Note: the PDK is modified. The flow below ran on ASAP7 with modified .lib files, in which the cells' delays, pin capacitances and power were randomly rescaled. The results are therefore not those of the original ASAP7. The other PDK files (.lef, .gds, wire RC) are unchanged.

### config.mk
export PLATFORM = asap7
export DESIGN_NAME = incr_share_arbiter
export DESIGN_NICKNAME = d
export VERILOG_FILES = /design/src/rtl/incr_share_arbiter.sv
export SDC_FILE = /design/constraint.sdc
export NUM_CORES = 1
export LEC_CHECK = 0
export ABC_AREA = 1
export BUFFER_PORTS_ARGS = -buffer_cell BUFx2_ASAP7_75t_R
export CAP_MARGIN = 20
export CORE_ASPECT_RATIO = 0.5
export CORE_MARGIN = 1
export CORE_UTILIZATION = 49
export CORNER = TC
export DETAILED_ROUTE_END_ITERATION = 16
export PLACE_DENSITY = 0.74
export SYNTH_ARGS = -nofsm -noshare
export SYNTH_HDL_FRONTEND = slang
export SYNTH_SLANG_ARGS = --single-unit
export TC_NLDM_LIB_FILES = /design/modified/asap7sc7p5t_AO_RVT_TT_nldm_211120.lib /design/modified/asap7sc7p5t_INVBUF_RVT_TT_nldm_220122.lib /design/modified/asap7sc7p5t_OA_RVT_TT_nldm_211120.lib /design/modified/asap7sc7p5t_SIMPLE_RVT_TT_nldm_211120.lib /design/modified/asap7sc7p5t_SEQ_RVT_TT_nldm_220123.lib
### constraint.sdc
# times in ps, capacitances in fF
create_clock -name clk -period 300 [get_ports clk]
set_input_delay 45 -clock clk [delete_from_list [all_inputs] [get_ports clk]]
set_output_delay 45 -clock clk [all_outputs]
set_load 1 [all_outputs]
### src/rtl/incr_share_arbiter.sv
// Round-robin arbiter time-sharing one external WIDTH-bit "+1" incrementer
// among NUM_REQ requesters, with a saturating overflow-event counter.
module incr_share_arbiter #(
  parameter int NUM_REQ = 4,
  parameter int WIDTH   = 2,
  parameter int CNT_W   = 8
) (
  input  logic                       clk,
  input  logic                       rst_n,
  input  logic [NUM_REQ-1:0]         req,
  input  logic [NUM_REQ*WIDTH-1:0]   req_val,
  output logic [WIDTH-1:0]           inc_a,
  input  logic [WIDTH-1:0]           inc_sum,
  input  logic                       inc_stat,
  output logic [NUM_REQ-1:0]         gnt,
  output logic [NUM_REQ-1:0]         done,
  output logic [WIDTH-1:0]           result,
  output logic                       ovf,
  output logic                       busy,
  output logic [CNT_W-1:0]           ovf_cnt
);

  localparam int PTR_W = (NUM_REQ > 1) ? $clog2(NUM_REQ) : 1;

  typedef enum logic [1:0] {
    IDLE = 2'd0,
    EXEC = 2'd1,
    RESP = 2'd2
  } state_e;

  state_e               state_q, state_d;
  logic [PTR_W-1:0]     ptr_q, ptr_d;
  logic [NUM_REQ-1:0]   gnt_q, gnt_d;
  logic [NUM_REQ-1:0]   done_q, done_d;
  logic [WIDTH-1:0]     inc_a_q, inc_a_d;
  logic [WIDTH-1:0]     result_q, result_d;
  logic                 ovf_q, ovf_d;
  logic                 busy_q, busy_d;
  logic [CNT_W-1:0]     cnt_q, cnt_d;

  logic                 pick_found_s;
  logic [PTR_W-1:0]     pick_idx_s;
  logic [PTR_W-1:0]     pick_next_s;
  logic [NUM_REQ-1:0]   pick_onehot_s;
  logic [WIDTH-1:0]     pick_val_s;
  int                   scan_idx_s;
  int                   next_idx_s;

  // Round-robin search: first set request at or above ptr, wrapping modulo NUM_REQ.
  always_comb begin
    pick_found_s = 1'b0;
    pick_idx_s   = '0;
    scan_idx_s   = 0;
    for (int k = 0; k < NUM_REQ; k++) begin
      scan_idx_s = int'(ptr_q) + k;
      if (scan_idx_s >= NUM_REQ) begin
        scan_idx_s = scan_idx_s - NUM_REQ;
      end else begin
        scan_idx_s = scan_idx_s;
      end
      if (!pick_found_s && req[PTR_W'(scan_idx_s)]) begin
        pick_found_s = 1'b1;
        pick_idx_s   = PTR_W'(scan_idx_s);
      end else begin
        pick_found_s = pick_found_s;
      end
    end
  end

  // Decode the winner into a one-hot grant, its operand and the next pointer.
  always_comb begin
    pick_onehot_s = '0;
    pick_val_s    = '0;
    next_idx_s    = int'(pick_idx_s) + 1;
    if (next_idx_s >= NUM_REQ) begin
      next_idx_s = 0;
    end else begin
      next_idx_s = next_idx_s;
    end
    pick_next_s = PTR_W'(next_idx_s);
    for (int i = 0; i < NUM_REQ; i++) begin
      if (pick_idx_s == PTR_W'(i)) begin
        pick_onehot_s[i] = 1'b1;
        pick_val_s       = req_val[i*WIDTH +: WIDTH];
      end else begin
        pick_onehot_s[i] = 1'b0;
      end
    end
  end

  // Next-state and registered-output logic of the IDLE/EXEC/RESP sequence.
  always_comb begin
    state_d  = state_q;
    ptr_d    = ptr_q;
    gnt_d    = gnt_q;
    done_d   = done_q;
    inc_a_d  = inc_a_q;
    result_d = result_q;
    ovf_d    = ovf_q;
    cnt_d    = cnt_q;
    case (state_q)
      IDLE: begin
        if (pick_found_s) begin
          state_d = EXEC;
          gnt_d   = pick_onehot_s;
          inc_a_d = pick_val_s;
          ptr_d   = pick_next_s;
        end else begin
          state_d = IDLE;
        end
      end
      EXEC: begin
        // The incrementer output is trusted as-is; no internal cross-check.
        result_d = inc_sum;
        ovf_d    = inc_stat;
        done_d   = gnt_q;
        if (inc_stat && (cnt_q != {CNT_W{1'b1}})) begin
          cnt_d = cnt_q + {{(CNT_W-1){1'b0}}, 1'b1};
        end else begin
          cnt_d = cnt_q;
        end
        state_d = RESP;
      end
      RESP: begin
        gnt_d   = '0;
        done_d  = '0;
        inc_a_d = '0;
        state_d = IDLE;
      end
      default: begin
        gnt_d   = '0;
        done_d  = '0;
        inc_a_d = '0;
        state_d = IDLE;
      end
    endcase
    busy_d = (state_d != IDLE);
  end

  // State and output registers.
  always_ff @(posedge clk or negedge rst_n) begin
    if (!rst_n) begin
      state_q  <= IDLE;
      ptr_q    <= '0;
      gnt_q    <= '0;
      done_q   <= '0;
      inc_a_q  <= '0;
      result_q <= '0;
      ovf_q    <= 1'b0;
      busy_q   <= 1'b0;
      cnt_q    <= '0;
    end else begin
      state_q  <= state_d;
      ptr_q    <= ptr_d;
      gnt_q    <= gnt_d;
      done_q   <= done_d;
      inc_a_q  <= inc_a_d;
      result_q <= result_d;
      ovf_q    <= ovf_d;
      busy_q   <= busy_d;
      cnt_q    <= cnt_d;
    end
  end

  assign inc_a   = inc_a_q;
  assign gnt     = gnt_q;
  assign done    = done_q;
  assign result  = result_q;
  assign ovf     = ovf_q;
  assign busy    = busy_q;
  assign ovf_cnt = cnt_q;

endmodule


### asap7_excerpts/config.mk
# Some lines of asap7/config.mk
# A value set with ?= is a default, which the design's own settings replace.
export DONT_USE_CELLS          = *x1p*_ASAP7* *xp*_ASAP7*
export DONT_USE_CELLS          += SDF* ICG*
export MIN_ROUTING_LAYER       ?= M2
export MIN_CLK_ROUTING_LAYER   ?= M4
export MAX_ROUTING_LAYER       ?= M7
### asap7_excerpts/tech.lef
# Some lines of asap7/lef/asap7_tech_1x_201209.lef
LAYER M2
  TYPE ROUTING ;
  DIRECTION HORIZONTAL ;
  WIDTH 0.018 ;
  PITCH 0.045 0.036 ;
END M2
LAYER M3
  TYPE ROUTING ;
  DIRECTION VERTICAL ;
  PITCH 0.036 ;
  WIDTH 0.018 ;
END M3
LAYER M4
  TYPE ROUTING ;
  DIRECTION HORIZONTAL ;
  PITCH 0.048 ;
  WIDTH 0.024 ;
END M4
LAYER M5
  TYPE ROUTING ;
  DIRECTION VERTICAL ;
  PITCH 0.048 ;
  WIDTH 0.024 ;
END M5
LAYER M6
  TYPE ROUTING ;
  DIRECTION HORIZONTAL ;
  PITCH 0.064 ;
  WIDTH 0.032 ;
END M6
LAYER M7
  TYPE ROUTING ;
  DIRECTION VERTICAL ;
  PITCH 0.064 ;
  WIDTH 0.032 ;
  TYPE ROUTING ;
  DIRECTION VERTICAL ;
END M7
# Some lines of asap7/lef/asap7sc7p5t_28_R_1x_220121a.lef
SITE asap7sc7p5t
  CLASS CORE ;
  SIZE 0.054 BY 0.270 ;
END asap7sc7p5t
### asap7_excerpts/setRC.tcl
# Some lines of asap7/setRC.tcl
# kohm/um and fF/um, for estimates until the routed wires are extracted.
set_layer_rc -layer M2 -resistance 4.62311E-02 -capacitance 1.84542E-01
set_layer_rc -layer M3 -resistance 3.63251E-02 -capacitance 1.53955E-01
set_layer_rc -layer M4 -resistance 2.03083E-02 -capacitance 1.89434E-01
set_layer_rc -layer M5 -resistance 1.93005E-02 -capacitance 1.71593E-01
set_layer_rc -layer M6 -resistance 1.18619E-02 -capacitance 1.76146E-01
set_layer_rc -layer M7 -resistance 1.25311E-02 -capacitance 1.47030E-01
set_wire_rc -signal -resistance 3.23151E-02 -capacitance 1.73323E-01
set_wire_rc -clock -resistance 5.13971E-02 -capacitance 1.44549E-01
### asap7_excerpts/modified/cells.lib
/* Modified .lib (not the original ASAP7 values) */
/* An excerpt, not the whole library; the values are the modified ones that the flow read. Cells:
   for some kinds of gate, the type with the most total area after synthesis of run 1. It also
   covers part of the worst setup path after layout of run 1. Delay tables are given for some arcs
   of that path, cut to the rows and columns near its slews and loads. Where several tables fit an
   arc's edges, the slowest sets its delay; tables that set no delay on this path are left out. The
   other tables are samples, cut to their first index points. All files have the units and
   conditions of the first. Other cells, attributes and tables are omitted. */
/* /design/modified/asap7sc7p5t_AO_RVT_TT_nldm_211120.lib (modified) */
library (asap7sc7p5t_AO_RVT_TT_nldm_211120) {
  delay_model : table_lookup;
  capacitive_load_unit (1,ff);
  leakage_power_unit : "1pW";
  time_unit : "1ps";
  voltage_unit : "1V";
  nom_voltage : 0.7;
  lu_table_template (delay_template_7x7_x1) {
    variable_1 : input_net_transition;
    variable_2 : total_output_net_capacitance;
  }
  power_lut_template (power_template_7x7_x1) {
    variable_1 : input_transition_time;
    variable_2 : total_output_net_capacitance;
  }
  cell (AOI21x1_ASAP7_75t_R) {
    area : 0.11664;
    leakage_power () {
      value : 106.646;
    }
    pin (Y) {
      direction : output;
      function : "(!A1 * !B) + (!A2 * !B)";
      timing () {
        related_pin : "B";
        timing_sense : negative_unate;
        timing_type : combinational;
        when : "(A1 * !A2)";
        cell_fall (delay_template_7x7_x1) {
          index_1 ("10, 20");
          index_2 ("0.72, 1.44, 2.88");
          values ( \
            "6.41492, 7.86232, 10.7333", \
            "8.33664, 10.2564, 13.3332" \
          );
        }
      }
      internal_power () {
        related_pin : "B";
        when : "(!A1 * !A2)";
        rise_power (power_template_7x7_x1) {
          index_1 ("5, 10, 20");
          index_2 ("0.36, 0.72, 1.44");
          values ( \
            "0.233364, 0.236996, 0.241426", \
            "0.228079, 0.232595, 0.236681", \
            "0.227838, 0.227782, 0.2292" \
          );
        }
      }
    }
    pin (A1) {
      direction : input;
      capacitance : 1.01239;
    }
    pin (A2) {
      direction : input;
      capacitance : 0.876593;
    }
    pin (B) {
      direction : input;
      capacitance : 1.03228;
    }
  }
}
/* /design/modified/asap7sc7p5t_INVBUF_RVT_TT_nldm_220122.lib (modified) */
library (asap7sc7p5t_INVBUF_RVT_TT_nldm_211120) {
  lu_table_template (delay_template_7x7_x1) {
    variable_1 : input_net_transition;
    variable_2 : total_output_net_capacitance;
  }
  power_lut_template (power_template_7x7_x1) {
    variable_1 : input_transition_time;
    variable_2 : total_output_net_capacitance;
  }
  cell (BUFx2_ASAP7_75t_R) {
    area : 0.0729;
    leakage_power () {
      value : 105.048;
    }
    pin (Y) {
      direction : output;
      function : "A";
    }
    pin (A) {
      direction : input;
      capacitance : 0.416738;
    }
  }
  cell (BUFx6f_ASAP7_75t_R) {
    area : 0.1458;
    pin (Y) {
      direction : output;
      function : "A";
      timing () {
        related_pin : "A";
        timing_sense : positive_unate;
        timing_type : combinational;
        cell_fall (delay_template_7x7_x1) {
          index_1 ("20, 40");
          index_2 ("5.76, 11.52, 23.04, 46.08");
          values ( \
            "27.2355, 31.6062, 39.3846, 54.239", \
            "34.3387, 38.8612, 46.7033, 61.5382" \
          );
        }
      }
    }
    pin (A) {
      direction : input;
      capacitance : 0.938239;
    }
  }
  cell (INVx1_ASAP7_75t_R) {
    area : 0.04374;
    leakage_power () {
      value : 45.0197;
    }
    pin (Y) {
      direction : output;
      function : "!A";
      timing () {
        related_pin : "A";
        timing_sense : negative_unate;
        timing_type : combinational;
        cell_fall (delay_template_7x7_x1) {
          index_1 ("20, 40");
          index_2 ("0.72, 1.44");
          values ( \
            "7.47851, 9.89698", \
            "9.81906, 13.1887" \
          );
        }
      }
      internal_power () {
        related_pin : "A";
        rise_power (power_template_7x7_x1) {
          index_1 ("5, 10, 20");
          index_2 ("0.72, 1.44, 2.88");
          values ( \
            "0.0814559, 0.0835872, 0.085027", \
            "0.0778788, 0.0798895, 0.0805052", \
            "0.0766245, 0.0778955, 0.0804221" \
          );
        }
      }
    }
    pin (A) {
      direction : input;
      capacitance : 0.675722;
    }
  }
}
/* /design/modified/asap7sc7p5t_OA_RVT_TT_nldm_211120.lib (modified) */
library (asap7sc7p5t_OA_RVT_TT_nldm_211120) {
  lu_table_template (delay_template_7x7_x1) {
    variable_1 : input_net_transition;
    variable_2 : total_output_net_capacitance;
  }
  cell (OA21x2_ASAP7_75t_R) {
    area : 0.10206;
    leakage_power () {
      value : 161.818;
    }
    pin (Y) {
      direction : output;
      function : "(A1 * B) + (A2 * B)";
      timing () {
        related_pin : "A1";
        timing_sense : positive_unate;
        timing_type : combinational;
        cell_rise (delay_template_7x7_x1) {
          index_1 ("5, 10, 20");
          index_2 ("1.44, 2.88, 5.76");
          values ( \
            "21.8763, 25.7012, 32.3399", \
            "23.4537, 27.276, 33.9065", \
            "26.8869, 30.6512, 37.2934" \
          );
        }
      }
    }
    pin (A1) {
      direction : input;
      capacitance : 0.604606;
    }
    pin (A2) {
      direction : input;
      capacitance : 0.637531;
    }
    pin (B) {
      direction : input;
      capacitance : 0.624193;
    }
  }
}
/* /design/modified/asap7sc7p5t_SIMPLE_RVT_TT_nldm_211120.lib (modified) */
library (asap7sc7p5t_SIMPLE_RVT_TT_nldm_211120) {
  lu_table_template (delay_template_7x7_x1) {
    variable_1 : input_net_transition;
    variable_2 : total_output_net_capacitance;
  }
  cell (AND2x2_ASAP7_75t_R) {
    area : 0.08748;
    leakage_power () {
      value : 103.352;
    }
    pin (Y) {
      direction : output;
      function : "(A * B)";
      timing () {
        related_pin : "A";
        timing_sense : positive_unate;
        timing_type : combinational;
        cell_rise (delay_template_7x7_x1) {
          index_1 ("5, 10");
          index_2 ("1.44, 2.88");
          values ( \
            "22.5648, 26.7258", \
            "23.9714, 28.1198" \
          );
        }
      }
    }
    pin (A) {
      direction : input;
      capacitance : 0.391494;
    }
    pin (B) {
      direction : input;
      capacitance : 0.426321;
    }
  }
  cell (NAND2x1_ASAP7_75t_R) {
    area : 0.08748;
    leakage_power () {
      value : 50.1795;
    }
    pin (Y) {
      direction : output;
      function : "(!A) + (!B)";
      timing () {
        related_pin : "B";
        timing_sense : negative_unate;
        timing_type : combinational;
        cell_fall (delay_template_7x7_x1) {
          index_1 ("20, 40");
          index_2 ("1.44, 2.88");
          values ( \
            "11.6668, 15.7937", \
            "15.0403, 20.6187" \
          );
        }
      }
    }
    pin (A) {
      direction : input;
      capacitance : 1.13871;
    }
    pin (B) {
      direction : input;
      capacitance : 1.13888;
    }
  }
  cell (NOR2x1_ASAP7_75t_R) {
    area : 0.08748;
    leakage_power () {
      value : 57.444;
    }
    pin (Y) {
      direction : output;
      function : "(!A * !B)";
      timing () {
        related_pin : "A";
        timing_sense : negative_unate;
        timing_type : combinational;
        cell_rise (delay_template_7x7_x1) {
          index_1 ("5, 10, 20");
          index_2 ("0.72, 1.44, 2.88");
          values ( \
            "8.07165, 10.5117, 15.3186", \
            "9.37932, 11.8386, 16.6705", \
            "11.4555, 14.1921, 19.0499" \
          );
        }
      }
    }
    pin (A) {
      direction : input;
      capacitance : 1.05143;
    }
    pin (B) {
      direction : input;
      capacitance : 1.06804;
    }
  }
  cell (OR2x2_ASAP7_75t_R) {
    area : 0.08748;
    leakage_power () {
      value : 96.119;
    }
    pin (Y) {
      direction : output;
      function : "(A) + (B)";
      timing () {
        related_pin : "B";
        timing_sense : positive_unate;
        timing_type : combinational;
        cell_rise (delay_template_7x7_x1) {
          index_1 ("10, 20, 40");
          index_2 ("1.44, 2.88");
          values ( \
            "12.9241, 15.2055", \
            "15.1353, 17.3566", \
            "18.8146, 21.0833" \
          );
        }
      }
    }
    pin (A) {
      direction : input;
      capacitance : 0.587792;
    }
    pin (B) {
      direction : input;
      capacitance : 0.604086;
    }
  }
  cell (TIEHIx1_ASAP7_75t_R) {
    area : 0.04374;
    leakage_power () {
      value : 0.517331;
    }
    pin (H) {
      direction : output;
      function : "1";
    }
  }
  cell (XOR2x2_ASAP7_75t_R) {
    area : 0.16038;
    leakage_power () {
      value : 143.577;
    }
    pin (Y) {
      direction : output;
      function : "(A * !B) + (!A * B)";
      timing () {
        related_pin : "A";
        timing_sense : positive_unate;
        timing_type : combinational;
        when : "!B";
        cell_rise (delay_template_7x7_x1) {
          index_1 ("5, 10, 20");
          index_2 ("1.44, 2.88");
          values ( \
            "25.533, 29.8633", \
            "26.8701, 31.1975", \
            "29.3494, 33.6566" \
          );
        }
      }
    }
    pin (A) {
      direction : input;
      capacitance : 1.03134;
    }
    pin (B) {
      direction : input;
      capacitance : 1.08867;
    }
  }
}
/* /design/modified/asap7sc7p5t_SEQ_RVT_TT_nldm_220123.lib (modified) */
library (asap7sc7p5t_SEQ_RVT_TT_nldm_220123) {
  lu_table_template (delay_template_7x7) {
    variable_1 : input_net_transition;
    variable_2 : total_output_net_capacitance;
  }
  power_lut_template (passive_power_template_7x1) {
    variable_1 : input_transition_time;
  }
  cell (DFFASRHQNx1_ASAP7_75t_R) {
    area : 0.37908;
    leakage_power () {
      value : 207.76;
    }
    pin (QN) {
      direction : output;
      function : "IQN";
      timing () {
        related_pin : "CLK";
        timing_sense : non_unate;
        timing_type : rising_edge;
        cell_fall (delay_template_7x7) {
          index_1 ("40, 80");
          index_2 ("0.72, 1.44, 2.88");
          values ( \
            "54.2172, 59.2384, 67.0576", \
            "61.2682, 66.3061, 74.1274" \
          );
        }
      }
    }
    pin (CLK) {
      direction : input;
      capacitance : 0.402722;
      internal_power () {
        when : "(!D * !RESETN * !SETN * !QN)";
        rise_power (passive_power_template_7x1) {
          index_1 ("5, 10");
          values ( \
            "0.19492, 0.192799" \
          );
        }
      }
    }
    pin (D) {
      direction : input;
      capacitance : 0.488661;
    }
    pin (RESETN) {
      direction : input;
      capacitance : 0.643617;
    }
    pin (SETN) {
      direction : input;
      capacitance : 0.939122;
    }
    ff (IQN,IQNN) {
      clear : "!SETN";
      clocked_on : "CLK";
      next_state : "!D";
      preset : "!RESETN";
    }
  }
}
(results with the modified .lib)
=== Use of the excerpt's cells after synthesis of run 1 ===
{| class="wikitable"
|+ Cells by type
! library cell !! count !! area of all instances (µm²)
|-
| DFFASRHQNx1 || 26 || 9.856
|-
| INVx1 || 47 || 2.056
|-
| AOI21x1 || 17 || 1.983
|-
| NOR2x1 || 22 || 1.925
|-
| NAND2x1 || 20 || 1.750
|-
| XOR2x2 || 6 || 0.962
|-
| OR2x2 || 5 || 0.437
|-
| AND2x2 || 4 || 0.350
|-
| OA21x2 || 3 || 0.306
|-
| BUFx2 || 4 || 0.292
|-
| BUFx6f || 2 || 0.292
|-
| TIEHIx1 || 1 || 0.044
|-
| types not in the excerpt (15) || 33 || 3.893
|-
| total || 190 || 24.144
|}

=== Slew, load and delay along the final worst setup path of run 1 ===
Extracted parasitics: loads include the wires, and delays are computed at the effective capacitance, not at the whole load.

* Kind: register -> register
* Clock arrival at the launching flip-flop: 55.6 ps

{| class="wikitable"
|+ Arcs
! library cell !! timing arc !! transitions !! input wire delay (ps) !! slew at the input (ps) !! fanout !! load capacitance (fF) !! arc delay (ps) !! output arrival (ps)
|-
| DFFASRHQNx1 || CLK -> QN || rise -> fall || 0.0 || 44.7 || 1 || 1.17 || 58.1 || 113.7
|-
| BUFx6f || A -> Y || fall -> fall || 0.1 || 21.6 || 15 || 14.25 || 32.0 || 145.8
|-
| INVx2 || A -> Y || fall -> rise || 4.2 || 29.8 || 4 || 4.65 || 15.8 || 165.9
|-
| NAND2x1 || B -> Y || rise -> fall || 0.3 || 20.6 || 2 || 2.39 || 14.4 || 180.5
|-
| AOI22x1 || A2 -> Y || fall -> rise || 0.1 || 18.3 || 5 || 4.69 || 23.9 || 204.6
|-
| INVx1 || A -> Y || rise -> fall || 0.4 || 39.4 || 1 || 0.91 || 10.6 || 215.6
|-
| AOI21x1 || A2 -> Y || fall -> rise || 0.0 || 11.5 || 1 || 1.10 || 10.4 || 226.0
|-
| AOI21x1 || B -> Y || rise -> fall || 0.1 || 18.1 || 1 || 0.72 || 8.0 || 234.1
|-
| INVx1 || A -> Y || fall -> rise || 0.1 || 10.8 || 1 || 0.91 || 7.2 || 241.3
|-
| AOI21x1 || A2 -> Y || rise -> fall || 0.1 || 8.5 || 7 || 7.04 || 20.3 || 261.7
|-
| BUFx3 || A -> Y || fall -> fall || 0.3 || 38.4 || 2 || 1.88 || 33.0 || 295.0
|-
| AOI21x1 || A2 -> Y || fall -> rise || 0.1 || 11.7 || 1 || 1.20 || 10.7 || 305.9
|-
| AOI21x1 || B -> Y || rise -> fall || 0.1 || 14.7 || 1 || 1.16 || 8.3 || 314.3
|-
| AOI21x1 || A2 -> Y || fall -> rise || 0.1 || 11.1 || 1 || 0.64 || 8.9 || 323.3
|-
| OR2x2 || B -> Y || rise -> rise || 0.0 || 10.1 || 1 || 0.53 || 11.5 || 334.8
|}

* Arrival: 334.9 ps
* Required time: 347.6 ps
* Path slack: 12.7 ps

(results with the modified .lib)
==> results.sh, run 1 <==
export IMPL_status="complete, no violations"
export IMPL_stdcell_area_um2=29.4
export IMPL_layout_common_cells="47 x INVx1, 43 x BUFx2, 26 x DFFASRHQNx1, 26 x TIEHIx1, 22 x NOR2x1"
export IMPL_wl_m3_um=200
export IMPL_num_vias=1690
export IMPL_total_power_w=0.000605
export IMPL_path_common_cell="AOI21x1"
export IMPL_cts_buffer_depth=2
export IMPL_grt_total_usage_pct=6.21
export IMPL_final_common_cell="INVx1"
export IMPL_cts_buffers=3
export IMPL_timing_hold_violations_final=0
export IMPL_grt_max_degree=27
export IMPL_ir_drop_mv=6.29
export IMPL_ys_ff_latch=26
export IMPL_synthTopCellsByArea="DFFASRHQNx1 41%, INVx1 8.5%, AOI21x1 8.2%, NOR2x1 8.0%, NAND2x1 7.2%"
export IMPL_max_freq_mhz=3480
export IMPL_clkSlewWorstSetupHoldPaths_ps=46
export IMPL_fin_skew_ps=4.90
export IMPL_critPathTopFamily="buffers and inverters"
export IMPL_place_gp_congestion=0.517
export IMPL_clkPwrFrac_pct=6.9
export IMPL_gr_total_overflow=0
export IMPL_setup_tns_ps=0
export IMPL_critical_path_cell_chain="BUFx6f > INVx2 > NAND2x1 > AOI22x1 > INVx1 > AOI21x1 > AOI21x1 > INVx1 > AOI21x1 > BUFx3 > AOI21x1 > AOI21x1 > AOI21x1 > OR2x2"
export IMPL_multi_input_area_um2=11.1
export IMPL_relSlewSlack_pct=62.7
export IMPL_wl_per_cell_um=1.36
export IMPL_critPathRequiredTime_ps=348
export IMPL_sw_frac_of_total_pct=51.9
export IMPL_numPortBuffers=38
export IMPL_hold_ws_ps=5.94
export IMPL_core_area_um2=48.0
export IMPL_switchingPower_w=0.000314
export IMPL_clock_sinks=26
export IMPL_p_comb_share_pct=71.2
export IMPL_antenna_cells=0
export IMPL_vias_per_cell=5.73
export IMPL_path_class="reg -> reg"
export IMPL_avgSynthCellArea_um2=0.127
export IMPL_wl_m4_um=31
export IMPL_fillers=294
export IMPL_hpwl_um=324
export IMPL_clock_root_buffer="BUFx2"
export IMPL_p_seq_share_pct=21.9
export IMPL_cp_start_kind="register"
export IMPL_first_pass_iters=4
export IMPL_synth_seq_area_share_pct=40.8
export IMPL_powerDensity_mw_per_mm2=20600
export IMPL_netlist_area_leader_share_pct=40.8
export IMPL_yosys_cell_types_count=27
export IMPL_place_area_um2=28.5
export IMPL_synthCells=190
export IMPL_cp_arrival_ps=335
export IMPL_cellLeakagePower_nw=14.0
export IMPL_slowest_delay_ps=58
export IMPL_setup_slack_ps=12.7
export IMPL_layout_nets=277
export IMPL_period_share_pct=95.8
export IMPL_drive_gt1_share_pct=29.0
export IMPL_grt_pass1_vias=1593
export IMPL_setup_viol=0
export IMPL_yosys_area_top_type="DFFASRHQNx1"
export IMPL_die_h_um=6.96
export IMPL_drt_drc_violations_left=0
export IMPL_end_kind="register"
export IMPL_clock_latency_ps=56
export IMPL_ant_nets=0
export IMPL_wl_m2_um=149
export IMPL_initial_core_util_pct=50.3
export IMPL_internal_power_w=0.000291
export IMPL_grt_pass1_wl_um=681
export IMPL_fin_crit_ps=287
export IMPL_chipWidth_um=11.9
export IMPL_maxCapViolCount=0
export IMPL_cts_tree="done"
export IMPL_slew_violations=0
export IMPL_ys_warn_count=1
export IMPL_tightest_slew_ps=119
export IMPL_rows=18
export IMPL_regArea_um2=9.86
export IMPL_wirelength_um=402
export IMPL_path_buf_inv=5
export IMPL_areaGrowthSynthToFinish_pct=21.9
export IMPL_synthesis_area_um2=24.1
export IMPL_dieArea_um2=83.1
export IMPL_ioPinCount=39
export IMPL_cp_slowest_cell="DFFASRHQNx1"
export IMPL_hold_path_class="in -> async"
export IMPL_cp_max_fo=15
export IMPL_dp_slack_ps=16.4
export IMPL_h_tree_depth=1
export IMPL_dr_first_iter_drc_count=23
## cells in the mapped netlist (all sizes together)
master / instances
NAND2: 20
AOI22: 4
TIEHI: 1
NOR2: 24
AO32: 1
AO21: 7
OR4: 2
XOR2: 6
AND3: 1
OR5: 1
AO22: 4
AND2: 4
NOR3: 1
OA21: 3
BUF: 7
INV: 51
AOI211: 2
OR3: 2
DFFASRHQN: 26
AOI21: 17
OR2: 5
NAND3: 1
## logic make-up after synthesis
| logic type | Yosys count | synth area share, % |
|---|---|---|
| xor+xnor | 6 | 3.99 |
| simple gates | 61 | 23.4 |
| flops | 26 | 40.8 |
| compound gates | 38 | 18.5 |
| other cells | 1 | 0.181 |
| buf+inv | 58 | 13.0 |
## power by group through the flow
stage / Sequential (W) / Clock [W] / Combinational, W
after floorplan: 0.000130 / 0 / 0.000370
after global placement: 0.000134 / 0 / 0.000412
after detailed placement: 0.000135 / 0 / 0.000418
after CTS: 0.000133 / 0.0000419 / 0.000419
after global routing: 0.000135 / 0.0000448 / 0.000458
final: 0.000132 / 0.0000417 / 0.000431
## layout make-up
| type | instances | share of cell area [%] |
|---|---|---|
| Clock buffer | 4 | 1.14 |
| Inverter | 51 | 7.83 |
| Multi-Input combinational cell | 105 | 37.7 |
| Sequential cell | 26 | 33.5 |
| Tap cell | 36 | 3.57 |
| Tie cell | 26 | 3.87 |
| Timing Repair Buffer | 47 | 12.4 |
## per-stage QoR
stage / instances / utilization [%]
2_1_floorplan: 215 / -
3_3_place_gp: 285 / 59.4
3_5_place_dp: 285 / 59.4
4_1_cts: 291 / 60.4
5_1_grt: 295 / 61.3
6_report: 295 / 61.3
## flip-flops by register name, summed over array words and instances, names as in the netlist
| name | flops |
|---|---|
| ptr_q | 2 |
| ovf_cnt | 8 |
| ovf | 1 |
| inc_a | 2 |
| busy | 1 |
| done | 4 |
| gnt | 4 |
| state_q | 2 |
| result | 2 |
## final timing paths
check / cells past startpoint / endpoint / slack (ps) / startpoint
worst max-delay path: 14 / inc_a[1] / 13 / ptr_q[0]
worst min-delay path: 1 / ovf_cnt[5] / 6 / rst_n
worst min register to register: 2 / done[1] / 52 / done[1]
min in group clk: 4 / inc_a[0] / 15 / req_val[4]
max in group asynchronous: 1 / gnt[0] / 266 / rst_n
worst max register to register: 14 / inc_a[1] / 13 / ptr_q[0]
## routing by layer
layer  vias to the layer above  share of wire [%]  GRT usage, %
M4                          28                7.7          2.32
M2                         892                 37          13.4
M3                          86                 50          12.6
M1                         684                  -             -
M7                           -                  0             0
M5                           0                5.2          2.16
M6                           0                  0             0
## repair_timing
action / CTS / global route
hold buffers: 2 / 0
resized for setup: 0 / 0
hold endpoints to repair: 2 / 0
setup endpoints to repair: 0 / 3
setup buffers: 0 / 4
## worst reg2reg max path, delay by kind of cell, from the launching register on
kind,cells,stage delay (ps)
AOI/OAI and AO/OA,7,91
buffers and inverters,5,104
DFF,1,58
and+or+nand+nor,2,26
(Power assumes the default switching activity.)
==> run 2: changes to the inputs <==
PLACE_DENSITY = 0.8   (was 0.74)
(results with the modified .lib)
==> results.sh, run 2 (synthesis results as in run 1) <==
export IMPL_status="complete, no violations"
export IMPL_timing_hold_violations_final=0
export IMPL_clock_latency_ps=60
export IMPL_clkSlewWorstSetupHoldPaths_ps=50
export IMPL_cellLeakagePower_nw=14.0
export IMPL_numPortBuffers=38
export IMPL_areaGrowthSynthToFinish_pct=21.7
export IMPL_grt_pass1_wl_um=679
export IMPL_ant_nets=0
export IMPL_cp_start_kind="register"
export IMPL_max_freq_mhz=3490
export IMPL_stdcell_area_um2=29.4
export IMPL_drive_gt1_share_pct=28.4
export IMPL_place_gp_congestion=0.514
export IMPL_clock_root_buffer="BUFx2"
export IMPL_setup_slack_ps=13.8
export IMPL_wl_per_cell_um=1.32
export IMPL_final_common_cell="INVx1"
export IMPL_end_kind="register"
export IMPL_grt_pass1_vias=1701
export IMPL_rows=18
export IMPL_clock_sinks=26
export IMPL_layout_common_cells="47 x INVx1, 43 x BUFx2, 26 x DFFASRHQNx1, 26 x TIEHIx1, 22 x NOR2x1"
export IMPL_path_buf_inv=3
export IMPL_fin_skew_ps=7.62
export IMPL_dieArea_um2=83.1
export IMPL_cts_buffers=3
export IMPL_fin_crit_ps=286
export IMPL_ir_drop_mv=6.22
export IMPL_setup_viol=0
export IMPL_cts_tree="done"
export IMPL_grt_max_degree=27
export IMPL_chipWidth_um=11.9
export IMPL_slew_violations=0
export IMPL_first_pass_iters=3
export IMPL_die_h_um=6.96
export IMPL_rrSetupSlack_ps=14
export IMPL_critPathRequiredTime_ps=348
export IMPL_powerDensity_mw_per_mm2=20700
export IMPL_hpwl_um=322
export IMPL_cp_max_fo=6
export IMPL_multi_input_area_um2=11.1
export IMPL_drt_drc_violations_left=0
export IMPL_wirelength_um=388
export IMPL_antenna_cells=0
export IMPL_rsz0062_at_grt="no"
export IMPL_dp_slack_ps=15.9
export IMPL_timing_rr_end="gnt[1]"
export IMPL_cp_slowest_cell="DFFASRHQNx1"
export IMPL_cp_startpoint="ptr_q[1]"
export IMPL_reg2reg_depth=11
export IMPL_h_tree_depth=1
export IMPL_relSlewSlack_pct=63.7
export IMPL_period_share_pct=95.4
export IMPL_slowest_delay_ps=78
export IMPL_num_vias=1688
export IMPL_place_area_um2=28.5
export IMPL_utilization_pct=61.2
export IMPL_core_area_um2=48.0
export IMPL_cp_arrival_ps=334
export IMPL_tightest_slew_ps=116
export IMPL_path_class="reg -> reg"
export IMPL_r2r_start="ptr_q[1]"
export IMPL_vias_per_cell=5.76
export IMPL_setup_tns_ps=0
export IMPL_ioPinCount=39
export IMPL_dr_first_iter_drc_count=34
export IMPL_hold_path_class="in -> async"
export IMPL_grt_total_usage_pct=6.22
export IMPL_critPathTopFamily="flip-flops"
export IMPL_largest_reg_flops=8
export IMPL_cts_buffer_depth=2
export IMPL_regArea_um2=9.86
export IMPL_layout_nets=275
export IMPL_critical_path_cell_chain="BUFx3 > NAND2x1 > AOI22x1 > NOR3x1 > NOR2x1 > AOI21x1 > INVx3 > NOR2x1 > NAND2x1 > OA21x2 > INVx2"
export IMPL_maxCapViolCount=0
export IMPL_gr_total_overflow=0
export IMPL_initial_core_util_pct=50.3
export IMPL_fillers=282
[run 2: changes by cell type in the layout (fill, tap and decap cells not counted)]
cell,before,now
BUFx16f,0,1
BUFx4f,1,0
BUFx6f,2,1
BUFx3,5,4
[run 2: final cells by class]
| type | instances | area share (%) |
|---|---|---|
| Clock buffer | 4 | 1.84 |
| Inverter | 51 | 7.84 |
| Multi-Input combinational cell | 105 | 37.7 |
| Sequential cell | 26 | 33.5 |
| Tap cell | 36 | 3.57 |
| Tie cell | 26 | 3.87 |
| Timing Repair Buffer | 45 | 11.6 |
[run 2: how the worst max path moves through the flow]
stage               endpoint  slack [ps]  depth (start not counted)
detailed placement  inc_a[0]          16                         13
finish                gnt[1]          14                         11
global placement      gnt[1]          21                         12
floorplan           inc_a[0]          27                         13
CTS                   gnt[1]          10                         12
global route        inc_a[0]         0.5                         12
[run 2: routing by layer]
| metal | share of wire, % | GRT usage, % | wire length [um] |
|---|---|---|---|
| M7 | 0 | 0 | 0 |
| M6 | 0 | 0 | 0 |
| M5 | 6.7 | 2.99 | 26 |
| M4 | 7.5 | 1.88 | 29 |
| M3 | 52 | 13.3 | 200 |
| M2 | 34 | 12.2 | 133 |
[run 2: repair_timing]
item,in CTS,in global routing
endpoints found under the setup margin,0,2
endpoints found under the hold margin,2,0
setup buffers,0,2
hold buffers,2,0
resized for setup,0,0
[run 2: power breakdown]
| part | leakage (nW) | total, W | switching, W | internal [W] |
|---|---|---|---|---|
| combinational | 10.5 | 0.000416 | 0.000255 | 0.000161 |
| clock | 0.551 | 0.0000576 | 0.0000291 | 0.0000285 |
| sequential | 3.02 | 0.000136 | 0.0000280 | 0.000108 |
[run 2: metrics by stage]
stage	power, W	instances	hold WS, ps
after floorplan	0.000500	215	26.8
after global placement	0.000545	285	54.1
after detailed placement	0.000552	285	54.0
after CTS	0.000609	291	5.35
after global routing	0.000640	293	3.99
final	0.000609	293	2.63
